**config.mk**
```make
export PLATFORM = asap7
export DESIGN_NAME = fanout_accumulator
export DESIGN_NICKNAME = d
export VERILOG_FILES = /design/src/rtl/fanout_accumulator.sv
export SDC_FILE = /design/constraint.sdc
export NUM_CORES = 1
export LEC_CHECK = 0
export BUFFER_PORTS_ARGS = -buffer_cell BUFx3_ASAP7_75t_R
export CAP_MARGIN = 20
export CORE_MARGIN = 1.5
export CORE_UTILIZATION = 51
export CORNER = TC
export CTS_BUF_LIST = BUFx4_ASAP7_75t_R
export DETAILED_ROUTE_END_ITERATION = 8
export PLACE_DENSITY = 0.7
export SLEW_MARGIN = 20
export SYNTH_ARGS = -nofsm -noshare
export SYNTH_HDL_FRONTEND = slang
export SYNTH_SLANG_ARGS = --single-unit
```
**constraint.sdc**
```tcl
# times in ps, capacitances in fF
create_clock -name clk -period 950 [get_ports clk]
set_input_delay 285 -clock clk [delete_from_list [all_inputs] [get_ports clk]]
set_output_delay 285 -clock clk [all_outputs]
set_load 1 [all_outputs]
```
**src/rtl/fanout_accumulator.sv**
```systemverilog
// ============================================================================
//  Module   : fanout_accumulator
//  Purpose  : Per-net fanout counter. At end-of-netlist it scans every net
//             and emits the (net, count) pairs that meet a threshold, then
//             clears itself. Optional macro FANOUT_ACC_SAT_EN selects
//             saturating counters; the default build wraps.
//  Revision : 1.0 - initial release
// ============================================================================
`default_nettype none

module fanout_accumulator #(
    parameter int NET_W = 4,
    parameter int CNT_W = 4
) (
    input  logic             clk,
    input  logic             rst,
    input  logic             in_valid,
    output logic             in_ready,
    input  logic [NET_W-1:0] in_net,
    input  logic             in_last,
    input  logic [CNT_W-1:0] thr,
    output logic             out_valid,
    input  logic             out_ready,
    output logic [NET_W-1:0] out_net,
    output logic [CNT_W-1:0] out_cnt,
    output logic             done,
    output logic             overflow
);

    localparam int               DEPTH    = 2**NET_W;
    localparam logic [CNT_W-1:0] CNT_MAX  = '1;
    localparam logic [NET_W-1:0] LAST_NET = NET_W'(DEPTH - 1);

    typedef enum logic [1:0] {
        ST_ACCUM = 2'd0,
        ST_DRAIN = 2'd1,
        ST_CLEAR = 2'd2
    } state_t;

    state_t             state_q,     state_d;
    logic [CNT_W-1:0]   cnt_q [DEPTH];
    logic [CNT_W-1:0]   cnt_d [DEPTH];
    logic [CNT_W-1:0]   thr_q,       thr_d;
    logic [NET_W-1:0]   p_q,         p_d;
    logic               scan_end_q,  scan_end_d;
    logic               in_ready_q,  in_ready_d;
    logic               out_valid_q, out_valid_d;
    logic [NET_W-1:0]   out_net_q,   out_net_d;
    logic [CNT_W-1:0]   out_cnt_q,   out_cnt_d;
    logic               done_q,      done_d;
    logic               overflow_q,  overflow_d;

    logic               w_accept;
    logic               w_slot_free;

    assign w_accept    = in_valid & in_ready_q;
    assign w_slot_free = ~out_valid_q | out_ready;

    always_comb begin
        state_d     = state_q;
        cnt_d       = cnt_q;
        thr_d       = thr_q;
        p_d         = p_q;
        scan_end_d  = scan_end_q;
        out_valid_d = out_valid_q;
        out_net_d   = out_net_q;
        out_cnt_d   = out_cnt_q;
        done_d      = 1'b0;
        overflow_d  = overflow_q;

        case (state_q)
            ST_ACCUM: begin
                if (w_accept) begin
                    if (cnt_q[in_net] == CNT_MAX) begin
                        overflow_d = 1'b1;
                    end
`ifdef FANOUT_ACC_SAT_EN
                    if (cnt_q[in_net] != CNT_MAX) begin
                        cnt_d[in_net] = cnt_q[in_net] + 1'b1;
                    end
`else
                    cnt_d[in_net] = cnt_q[in_net] + 1'b1;
`endif
                    if (in_last) begin
                        state_d    = ST_DRAIN;
                        thr_d      = thr;
                        p_d        = '0;
                        scan_end_d = 1'b0;
                    end
                end
            end

            ST_DRAIN: begin
                if (w_slot_free) begin
                    // scan_end marks that the last net was evaluated; the
                    // extra cycle lets its result be consumed before done.
                    if (scan_end_q) begin
                        out_valid_d = 1'b0;
                        done_d      = 1'b1;
                        scan_end_d  = 1'b0;
                        state_d     = ST_CLEAR;
                    end else begin
                        if ((cnt_q[p_q] != '0) && (cnt_q[p_q] >= thr_q)) begin
                            out_valid_d = 1'b1;
                            out_net_d   = p_q;
                            out_cnt_d   = cnt_q[p_q];
                        end else begin
                            out_valid_d = 1'b0;
                        end
                        p_d = p_q + 1'b1;
                        if (p_q == LAST_NET) begin
                            scan_end_d = 1'b1;
                        end
                    end
                end
            end

            ST_CLEAR: begin
                for (int i = 0; i < DEPTH; i++) begin
                    cnt_d[i] = '0;
                end
                state_d = ST_ACCUM;
            end

            default: begin
                state_d = ST_ACCUM;
            end
        endcase

        in_ready_d = (state_d == ST_ACCUM);
    end

    always_ff @(posedge clk or posedge rst) begin
        if (rst) begin
            state_q     <= ST_ACCUM;
            for (int i = 0; i < DEPTH; i++) begin
                cnt_q[i] <= '0;
            end
            thr_q       <= '0;
            p_q         <= '0;
            scan_end_q  <= 1'b0;
            in_ready_q  <= 1'b1;
            out_valid_q <= 1'b0;
            out_net_q   <= '0;
            out_cnt_q   <= '0;
            done_q      <= 1'b0;
            overflow_q  <= 1'b0;
        end else begin
            state_q     <= state_d;
            cnt_q       <= cnt_d;
            thr_q       <= thr_d;
            p_q         <= p_d;
            scan_end_q  <= scan_end_d;
            in_ready_q  <= in_ready_d;
            out_valid_q <= out_valid_d;
            out_net_q   <= out_net_d;
            out_cnt_q   <= out_cnt_d;
            done_q      <= done_d;
            overflow_q  <= overflow_d;
        end
    end

    assign in_ready  = in_ready_q;
    assign out_valid = out_valid_q;
    assign out_net   = out_net_q;
    assign out_cnt   = out_cnt_q;
    assign done      = done_q;
    assign overflow  = overflow_q;

endmodule

`default_nettype wire

```
---- After elaboration in Yosys (flattened, before gate mapping) ----
Index checks and enable logic that the tools add are counted.
word-level totals
  register bits after elaboration ......... 87
  input bits .............................. 13
operators by class
  reduce and logical (&&, ||, !) cells .... 14
  order comparisons ....................... 4
  multiplexer cells ....................... 32
  eq/ne operators ......................... 8
  bitwise operators ....................... 6
  add/sub/neg operators ................... 2
operators by type and width
  kind                                                                           count
  64-bit case mux with 2 select lines                                            1
  64-bit bitwise mux                                                             1
  64-bit 2-to-1 mux                                                              1
  4-bit 2-to-1 mux                                                               9
  4-bit binary-select mux with 4-bit select                                      2
  4-bit demux with 4-bit select                                                  1
  5-bit greater-or-equal comparator (second input constant)                      2
  1-bit 2-to-1 mux                                                               10
  4-bit NOT with 5-bit output                                                    2
  4-bit by 1-bit adder with 4-bit output (second input constant)                 2
  4-bit == test (second input constant)                                          2
  2-bit 2-to-1 mux                                                               4
  2-bit inequality test (second input constant)                                  4
  4-bit case mux with 2 select lines                                             1
  4-bit AND reduction                                                            2
  3-bit AND reduction                                                            2
  5-bit by 1-bit less-than comparator with 1-bit output (second input constant)  1
  5-bit AND reduction                                                            1
  4-bit greater-or-equal comparator                                              1
  2-bit logical NOT                                                              2
  2-bit case mux with 2 select lines                                             1
  2-bit AND reduction                                                            2
  2-bit nonzero test                                                             2
  4-bit nonzero test                                                             1
  other kinds (7)                                                                9

---- Logic depth before layout (Yosys ltp) ----
Gate-level depths: netlist of run 1.
  depth in word-level cells ............... 8
  gate-level depth with buffers ........... 11

---- Least setup slack after synthesis of run 1 ----
OpenSTA, ideal clock, no wires.
  path kind ............................... input port to flip-flop
  start point ............................. input port in_net[1]
  end point ............................... register cnt_q[23] in the netlist's numbering
  path slack .............................. 347.8 ps
  required time ........................... 922.8 ps
  arrival time ............................ 575.1 ps
  stages .................................. 11
  path through ............................ BUFx6f > BUFx12f > OA211x2 > OA33x2 > OA221x2 > BUFx6f > AND4x2 > NAND2x2 > XNOR2x2 > BUFx12f > OAI22x1
on the way
  word-level cells in the longest chain between the ends .. 8
  elaborated cells on any way between the ends .. 13
ends and longest elaborated chain
  what                                                                                     line  text
  from (decl)                                                                              19    input logic [NET_W-1:0] in_net,
  4-bit NOT with 5-bit output (not written as such) (*)                                    82    cnt_d[in_net] = cnt_q[in_net] + 1'b1;
  4-bit binary-select mux with 4-bit select (tied with other cells)                        82
  4-bit 2-to-1 mux (not written as such) or 1-bit logical AND (tied branches)              82
  4-bit 2-to-1 mux (not written as such)                                                   82
  4-bit by 1-bit adder with 4-bit output or 4-bit demux with 4-bit select (tied branches)  82
  64-bit bitwise mux (*)                                                                   82
  64-bit 2-to-1 mux (*)                                                                    73    if (w_accept) begin
  64-bit case mux with 2 select lines (*)                                                  71    case (state_q)
  to (signal assigned)                                                                     150   cnt_q <= cnt_d;
  to (decl)                                                                                41    logic [CNT_W-1:0] cnt_q [DEPTH];
Mark *: on every way between the ends. The rest lies on a longest branch, timed or not. The select of a mux whose other input is x is not followed.
A chain may end at the register's enable or synchronous reset.

---- Worst setup path after layout of run 1 ----
  start point ............................. input port in_net[0]
  end point ............................... register cnt_q[11] in the netlist's numbering
The elaborated chain is that of the path after synthesis.

==> flow_summary.ini, run 1 <==
[clock_tree]
cts_setup_buffers = 0
root_buffer = BUFx4
clock_latency_ps = 67
cts_resized = 0
clockBufferDepth = 2
cts.sinks = 86
cts_tree = done
clk_pin_slew_ps = 26
cts_buffers = 9
holdBufCountCts = 0
h-tree-depth = 3

[detailed_routing]
via_count = 5842
finalWirelength_um = 1790
final_antenna_net_count = 0
drc_errors = 0
routed_via_density = 8.01
wl_per_cell_um = 2.45
drtIter0Drc = 166
first_pass_iters = 4

[power_and_ir_drop]
peakVddDrop_v = 0.00165
p_sw_mw = 0.278
p_per_area_nw_per_um2 = 7510
sequentialPowerShare_pct = 39.3
finalPower_mw = 0.645
p_sw_share_pct = 43.1
power.share.clock_pct = 9.5
power_leakage_nw = 55.0
internal-power_mw = 0.367
combinationalPowerShare_pct = 51.2

[logic_synthesis]
synthCells = 551
yosysSeqAreaShare_pct = 41.2
syn_avg_cell_area_um2 = 0.144
yosys_register_bits = 86
async_flop_share_pct = 100
yosysWarnings = 1
ys.flop_type = DFFASRHQNx1
synth_top_area_share_pct = 41.2
ys_types = 35
syn-cell-area_um2 = 79.1
synth_area_leaders = DFFASRHQNx1, OAI22x1, NAND2x1, OA211x2, OA21x2
yosys.area.top_type = DFFASRHQNx1

[global_routing]
grt-ovfl-total = 0
grt_pass1_wl_um = 2760
grtUsageTotal_pct = 9.03
grt_pass1_vias = 5088
grt_max_degree = 59

[placed_design]
dp_slack_ps = 248
dp_hpwl_um = 1320
place.gp.congestion = 0.594
port_buffers = 24

[critical_path]
crit_required_ps = 995
cp-end-kind = flop
worst-setup-path-type = input port to flop
worstPathArrival_ps = 685
r2r_slack_ps = 431
crit_fanout = 20
startpoint_type = input port
cp-endpoint = cnt_q[11]$_DFFE_PP0P_
reg2reg_from = done$_DFF_PP0_
ff2ff_path_depth = 8
reg2reg_to = p_q[3]$_DFFE_PP0P_
worstSetupStartpoint = in_net[0]

[sta]
finalHoldViolCount = 0
fin_crit_sh_pct = 67.4
timing.final.ws_setup_ps = 310
rsz0062_at_grt = false
drv_slew = 0
fin_crit_ps = 640
setup_viol = 0
maxSlewHeadroom_pct = 37.1
whs_ps = 56.2
clock_skew_ps = 5.52
worst_pin_slew_ps = 201
fmax_mhz = 1560
tns_ps = 0

[final_layout]
utilization_pct = 56.9
fin_nets = 647
drive_gt1_share_pct = 25.4
syn_to_final_growth_pct = 8.48
antennaDiodeCount = 0

[floorplan]
die_h_um = 15.5
io_pins = 25
die_w_um = 15.5
rows = 45
dieArea_um2 = 239
initial_core_util_pct = 52.4
core_region_area_um2 = 151

[min_path]
hp-class = flop to flop
min_path_cells = 1

[outcome]
outcome = finished, final reports clean

[job]
maxCapViolCount = 0
[layout make-up]
cell class	count	area, um2
fillers	818	65.1
tie cells	86	3.76
well taps	90	2.62
clock inverters	6	0.758
inverters	60	2.68
clock buffers	10	1.02
multi-input cells	364	40.0
repair buffers	27	2.36
flip-flops and latches	86	32.6
[cell usage in the layout, fill, tap and decap left out]
| master | instances |
|---|---|
| DFFASRHQNx1 | 86 |
| TIEHIx1 | 86 |
| OAI22x1 | 73 |
| NAND2x1 | 60 |
| INVx1 | 57 |
| OA21x2 | 41 |
| OA211x2 | 39 |
| OR3x1 | 33 |
| BUFx3 | 27 |
| AO21x1 | 25 |
| NOR2x1 | 19 |
| AND2x2 | 13 |
| BUFx4 | 10 |
| OR2x2 | 8 |
| AND3x1 | 8 |
| OAI21x1 | 7 |
| AO221x1 | 6 |
| OA33x2 | 5 |
| AO32x1 | 5 |
| INVx4 | 5 |
| XNOR2x2 | 4 |
| NAND2x2 | 3 |
| OR4x1 | 3 |
| INVx2 | 2 |
| AO22x1 | 2 |
| AND4x1 | 2 |
| AOI21x1 | 2 |
| NOR3x1 | 1 |
| OA221x2 | 1 |
| INVx3 | 1 |
| AND4x2 | 1 |
| AO31x2 | 1 |
| NAND3x1 | 1 |
| OR5x1 | 1 |
| CKINVDCx5p33 | 1 |
[per-stage QoR]
stage / area [um2] / cells
6_report: 85.8 / 729
3_3_place_gp: 84.0 / 713
5_1_grt: 85.8 / 729
4_1_cts: 85.8 / 729
2_1_floorplan: 82.8 / 636
3_5_place_dp: 84.0 / 713
[worst max-delay path, cell delays in order]
cell     delay, ps
BUFx3           30
INVx1           38
OA211x2         50
OA33x2          42
OA221x2         69
AND4x2          42
NAND2x2         13
XNOR2x2         73
OAI22x1         30
[cell families after synthesis]
kind of cell | share of synthesized area, %
xor gates and xnor gates | 0.811
DFF | 41.2
other | 0.0553
buffers and inverters | 8.16
AOI/OAI and AO/OA | 32.3
and+or+nand+nor | 17.5
[synthesized netlist by cell type, types with 4 or more instances]
cell / instances
OA21x2: 41
BUFx2: 28
OA33x2: 5
OA211x2: 39
AND2x2: 13
AO21x1: 25
AO32x1: 5
OR3x1: 33
INVx1: 58
DFFASRHQNx1: 86
NOR2x1: 19
XNOR2x2: 4
AO221x1: 6
OAI22x1: 73
OR2x2: 8
BUFx3: 6
OAI21x1: 7
NAND2x1: 60
AND3x1: 8
[registers in the layout, indices dropped and copies added, names as in the netlist]
name / cells
cnt_q: 64
done: 1
in_ready: 1
out_cnt: 4
out_net: 4
out_valid: 1
overflow: 1
p_q: 4
scan_end_q: 1
state_q: 1
thr_q: 4
[how the worst min path moves through the flow]
stage	from	to	slack, ps
floorplan	overflow$_DFFE_PP0P_	overflow$_DFFE_PP0P_	54
global placement	overflow$_DFFE_PP0P_	overflow$_DFFE_PP0P_	56
detailed placement	overflow$_DFFE_PP0P_	overflow$_DFFE_PP0P_	57
CTS	overflow$_DFFE_PP0P_	overflow$_DFFE_PP0P_	56
global route	overflow$_DFFE_PP0P_	overflow$_DFFE_PP0P_	58
finish	overflow$_DFFE_PP0P_	overflow$_DFFE_PP0P_	56
[per-layer routing]
layer  vias to the layer above  routed length (um)  track usage, %
M1                        2054                   -               -
M2                        3310                 651            21.3
M3                         438                 910            18.6
M4                          40                 199            2.14
M5                           0                  28            1.60
M6                           0                   0               0
M7                           -                   0               0
[power by group through the flow]
stage / combinational (mW) / sequential [mW] / clock (mW)
3_5_place_dp: 0.327 / 0.256 / 0
2_1_floorplan: 0.305 / 0.240 / 0
4_1_cts: 0.328 / 0.252 / 0.0622
3_3_place_gp: 0.324 / 0.255 / 0
5_1_grt: 0.344 / 0.256 / 0.0655
6_report: 0.330 / 0.253 / 0.0614
(Power assumes the default switching activity.)
==> run 2, diff against run 1 <==
==> constraint.sdc (replaced) <==
# times in ps, capacitances in fF
create_clock -name clk -period 668 [get_ports clk]
set_input_delay 200.4 -clock clk [delete_from_list [all_inputs] [get_ports clk]]
set_output_delay 200.4 -clock clk [all_outputs]
set_load 1 [all_outputs]
==> run 2 against run 1 <==
Compared with the run above:
- setup slack worse by 170 ps
- critical path type unchanged
- clock-buffer cell count is 1 lower
- highest routed layer unchanged
- largest cell class unchanged
- power is 41% higher
- non-clock buffer count is 3 higher
- critical endpoint is now cnt_q[59]$_DFFE_PP0P_
- die area stayed put
==> flow_summary.ini, run 2 (synthesis gave the netlist of run 1 again) <==
[final_layout]
syn_to_final_growth_pct = 8.44
largest_reg_flops = 64
multi_input_area_um2 = 40.0
top_register = cnt_q
layout_common_cells = DFFASRHQNx1, TIEHIx1, OAI22x1, NAND2x1, INVx1
antennaDiodeCount = 0
drive_gt1_share_pct = 25.7
utilization_pct = 56.9
seq_area_um2 = 32.6
final_area_um2 = 85.8
nFillCells = 857
fin_nets = 650

[floorplan]
initial_core_util_pct = 52.4
dieArea_um2 = 239
rows = 45
die_h_um = 15.5
io_pins = 25
core_region_area_um2 = 151
die_w_um = 15.5

[sta]
setup_viol = 0
fin_crit_ps = 524
fmax_mhz = 1910
worst_pin_slew_ps = 225
rsz0062_at_grt = false
drv_slew = 0
clock_skew_ps = 5.44
maxSlewHeadroom_pct = 29.8
fin_crit_sh_pct = 78.5
tns_ps = 0
finalHoldViolCount = 0
timing.final.ws_setup_ps = 144

[global_routing]
grt_pass1_wl_um = 2740
grt_max_degree = 49
grt_pass1_vias = 4994
grt-ovfl-total = 0
grtUsageTotal_pct = 9.04

[power_and_ir_drop]
p_sw_mw = 0.392
p_per_area_nw_per_um2 = 10600
combinationalPowerShare_pct = 51.3
power_leakage_nw = 55.3
sequentialPowerShare_pct = 39.7
peakVddDrop_v = 0.00241
p_sw_share_pct = 43.0
power.share.clock_pct = 9.0
internal-power_mw = 0.520

[detailed_routing]
finalWirelength_um = 1790
wl_per_cell_um = 2.45
m3WireLength_um = 908
first_pass_iters = 4
topRoutingLayerUsed = M5
drtIter0Drc = 281
via_count = 5760
routed_via_density = 7.87
final_antenna_net_count = 0
drc_errors = 0
wl_m2_um = 664
route.m4.wl_um = 168

[clock_tree]
cts_setup_buffers = 0
holdBufCountCts = 0
cts_resized = 0
clockBufferDepth = 2
clock_latency_ps = 67
cts.sinks = 86
cts_tree = done
clk_pin_slew_ps = 27
cts_buffers = 9
root_buffer = BUFx4
h-tree-depth = 3

[min_path]
hold_start = cnt_q[50]$_DFFE_PP0P_
min_path_cells = 1
hp-class = flop to flop
hold-path-endpoint = cnt_q[50]$_DFFE_PP0P_

[outcome]
outcome = finished, final reports clean

[critical_path]
startpoint_type = input port
worst-setup-path-type = input port to flop
r2r_slack_ps = 208
crit_required_ps = 712
cp-end-kind = flop
crit_fanout = 26
worstPathArrival_ps = 568
reg2reg_from = p_q[0]$_DFFE_PP0P_
reg2reg_to = out_net[2]$_DFFE_PP0P_
ff2ff_path_depth = 9

[placed_design]
dp_slack_ps = 81.9
dp_hpwl_um = 1300
place.gp.congestion = 0.592
port_buffers = 24
placed_cell_area_um2 = 84.4

[job]
maxCapViolCount = 0
run 2: cell count changes in the layout (fill, tap and decap cells not counted), sizes merged:
cell / change
BUF: +2
CKINVDC: -1
INV: +2
run 2: metrics by stage:
stage	std cells	hold slack [ps]	total power [mW]
after detailed placement	716	57.3	0.832
after global placement	716	56.3	0.825
after CTS	732	56.6	0.910
after global routing	732	57.5	0.942
final	732	56.5	0.912
after floorplan	636	53.7	0.774
run 2: cell type report:
type | count | share of cell area (%)
clock buffer | 9 | 1.07
tap | 90 | 3.06
timing repair buffer | 30 | 3.13
tie | 86 | 4.38
sequential | 86 | 38.0
clock inverter | 7 | 0.595
multi-input combinational | 364 | 46.6
inverter | 60 | 3.13
run 2: power groups by stage:
stage / sequential, mW / combinational, mW / clock [mW]
after global routing: 0.366 / 0.489 / 0.0876
after CTS: 0.360 / 0.466 / 0.0832
after floorplan: 0.341 / 0.433 / 0
after global placement: 0.364 / 0.461 / 0
after detailed placement: 0.366 / 0.466 / 0
final: 0.362 / 0.468 / 0.0819
run 2: worst max path at each step:
stage                             to  depth (start not counted)  slack, ps  startpoint
2_1_floorplan     in_ready$_DFF_PP1_                          1        139         rst
3_3_place_gp   cnt_q[15]$_DFFE_PP0P_                         10         86   in_net[1]
3_5_place_dp   cnt_q[23]$_DFFE_PP0P_                         10         82   in_net[1]
4_1_cts        cnt_q[39]$_DFFE_PP0P_                         10        153   in_net[1]
5_1_grt        cnt_q[47]$_DFFE_PP0P_                         10        144   in_net[1]
6_report       cnt_q[59]$_DFFE_PP0P_                         10        144   in_net[1]
run 2: worst max-delay path, cell delays in order:
cell     delay (ps)
BUFx3            38
INVx3            29
BUFx3            36
NAND2x1          11
OA211x2          36
OA33x2           39
OA211x2          44
NAND2x2          16
XNOR2x2          74
OAI22x1          30
run 2: metal layers:
metal	vias to the layer above	track usage [%]
M2	3268	21.1
M5	0	2.56
M6	0	0
M4	37	2.03
M7	-	0
M1	2060	-
M3	395	18.2
==> run 3, diff against run 2 <==
--- a/config.mk
+++ b/config.mk
@@ -5,6 +5,7 @@
 export SDC_FILE = /design/constraint.sdc
 export NUM_CORES = 1
 export LEC_CHECK = 0
+export ABC_AREA = 1
 export BUFFER_PORTS_ARGS = -buffer_cell BUFx3_ASAP7_75t_R
 export CAP_MARGIN = 20
 export CORE_MARGIN = 1.5
@@ -12,7 +13,7 @@
 export CORNER = TC
 export CTS_BUF_LIST = BUFx4_ASAP7_75t_R
 export DETAILED_ROUTE_END_ITERATION = 8
-export PLACE_DENSITY = 0.7
+export PLACE_DENSITY = 0.72
 export SLEW_MARGIN = 20
 export SYNTH_ARGS = -nofsm -noshare
 export SYNTH_HDL_FRONTEND = slang
==> constraint.sdc (replaced) <==
# times in ps, capacitances in fF
create_clock -name clk -period 480 [get_ports clk]
set_input_delay 144 -clock clk [delete_from_list [all_inputs] [get_ports clk]]
set_output_delay 144 -clock clk [all_outputs]
set_load 1 [all_outputs]
==> run 3 against run 2 <==
Compared with the run above:
- register-to-register slack lost 140 ps
- clock-buffer cell count up 1
- clock skew down 0.71 ps
- largest power group unchanged
- highest routed layer unchanged
==> flow_summary.ini, run 3 <==
[min_path]
min_path_cells = 1
hp-class = flop to flop

[sta]
drv_slew = 0
maxSlewHeadroom_pct = 54.1
clock_skew_ps = 4.73
setup_viol = 0
finalHoldViolCount = 0
fmax_mhz = 2450
worst_pin_slew_ps = 147
fin_crit_ps = 408
tns_ps = 0
rsz0062_at_grt = false
fin_crit_sh_pct = 85.1

[final_layout]
utilization_pct = 56.5
antennaDiodeCount = 0
top_register = cnt_q
seq_area_um2 = 32.6
fin_nets = 852
syn_to_final_growth_pct = 7.84
final_cells = 942
multi_input_area_um2 = 50.6
layout_common_cells = INVx1, NAND2x1, NOR2x1, OAI21x1
layout_commonest_cell = INVx1
final_area_um2 = 101
nFillCells = 961
drive_gt1_share_pct = 13.0
largest_reg_flops = 64

[floorplan]
rows = 49
die_h_um = 16.5
core_region_area_um2 = 179
dieArea_um2 = 274
initial_core_util_pct = 52.4
die_w_um = 16.5
io_pins = 25

[detailed_routing]
wl_per_cell_um = 2.22
m3WireLength_um = 1040
routed_via_density = 7.08
drc_errors = 0
via_count = 6665
wl_m2_um = 751
drtIter0Drc = 131
final_antenna_net_count = 0
finalWirelength_um = 2090
route.m4.wl_um = 268
topRoutingLayerUsed = M5
first_pass_iters = 4

[critical_path]
reg2reg_to = out_net[0]$_DFFE_PP0P_
crit_fanout = 32
cp-end-kind = flop
reg2reg_from = p_q[0]$_DFFE_PP0P_
worst-setup-path-type = flop to flop
startpoint_type = flop
worstPathArrival_ps = 456
ff2ff_path_depth = 11
r2r_slack_ps = 72
worstSetupStartpoint = p_q[0]$_DFFE_PP0P_
crit_required_ps = 528
cp-endpoint = out_net[0]$_DFFE_PP0P_

[global_routing]
grt_max_degree = 66
grtUsageTotal_pct = 9.23
grt_pass1_vias = 6020
grt_pass1_wl_um = 3260
grt-ovfl-total = 0

[job]
maxCapViolCount = 0

[logic_synthesis]
synth_top_area_share_pct = 34.9
syn_avg_cell_area_um2 = 0.127
yosys_register_bits = 86
yosysWarnings = 1
async_flop_share_pct = 100
syn-cell-area_um2 = 93.5
synth_most_common_cell = INVx1
ys_types = 35
synthCells = 738
yosysSeqAreaShare_pct = 34.9
synthTopCellsByCount = INVx1, NAND2x1, NOR2x1
synth_area_leaders = DFFASRHQNx1, OAI21x1, NAND2x1, NOR2x1, INVx1
yosys.area.top_type = DFFASRHQNx1
ys.flop_type = DFFASRHQNx1

[clock_tree]
cts_tree = done
cts_buffers = 9
clockBufferDepth = 2
holdBufCountCts = 0
cts_resized = 0
clock_latency_ps = 66
cts.sinks = 86
cts_setup_buffers = 0
clk_pin_slew_ps = 27
root_buffer = BUFx4
h-tree-depth = 3

[power_and_ir_drop]
finalPower_mw = 1.00
peakVddDrop_v = 0.00260
p_per_area_nw_per_um2 = 9940
power_leakage_nw = 68.6

[placed_design]
port_buffers = 24
dp_hpwl_um = 1550
dp.cells = 926
placed_cell_area_um2 = 99.5
place.gp.congestion = 0.621

[outcome]
outcome = finished, final reports clean
## run 3: per-layer routing
metal | GRT usage, % | vias to the layer above
M1 | - | 2486
M2 | 22.0 | 3654
M3 | 18.5 | 493
M4 | 2.47 | 32
M5 | 1.85 | 0
M6 | 0 | 0
M7 | 0 | -
## run 3: cell type report
type / instances / area share, %
tie: 86 / 3.73
timing repair buffer: 36 / 3.30
sequential: 86 / 32.3
tap: 98 / 2.83
inverter: 139 / 6.33
clock buffer: 10 / 1.01
multi-input combinational: 481 / 50.1
clock inverter: 6 / 0.361
## run 3: kinds of logic after synthesis
logic type                Yosys count  synth area share [%]
AOI/OAI and AO/OA                 223                  27.1
xor gates and xnor gates            4                 0.686
buffers and inverters             170                  11.1
DFF                                86                  34.9
other                               1                0.0468
and+or+nand+nor                   254                  26.3
## run 3: worst min path at each step
| stage | from | endpoint |
|---|---|---|
| floorplan | overflow$_DFFE_PP0P_ | overflow$_DFFE_PP0P_ |
| global placement | overflow$_DFFE_PP0P_ | overflow$_DFFE_PP0P_ |
| detailed placement | overflow$_DFFE_PP0P_ | overflow$_DFFE_PP0P_ |
| CTS | overflow$_DFFE_PP0P_ | overflow$_DFFE_PP0P_ |
| global route | overflow$_DFFE_PP0P_ | overflow$_DFFE_PP0P_ |
| finish | overflow$_DFFE_PP0P_ | overflow$_DFFE_PP0P_ |
## run 3: worst max-delay path, stage by stage, from the launching register on
cell and delay [ps]:
DFFASRHQNx1 78, BUFx6f 43, NOR2x2 47, INVx1 37
OAI22x1 21, OAI21x1 17, AOI21x1 15, NOR2x1 21
OAI21x1 16, AOI21x1 48, OAI21x1 22, NAND2x1 17
## run 3: where the power goes
part	internal [mW]	leakage (nW)	switching (mW)	total, mW
combinational	0.180	54.0	0.397	0.578
clock	0.0410	1.53	0.0734	0.114
sequential	0.259	13.1	0.0520	0.311
total	0.480	68.6	0.523	1.00
## run 3: through the flow
step / worst slack, ps / hold slack [ps]
global route: 51.0 / 60.2
detailed placement: 26.5 / 58.4
global placement: 30.2 / 61.4
floorplan: 7.62 / 53.7
CTS: 72.0 / 58.4
finish: 71.6 / 59.7
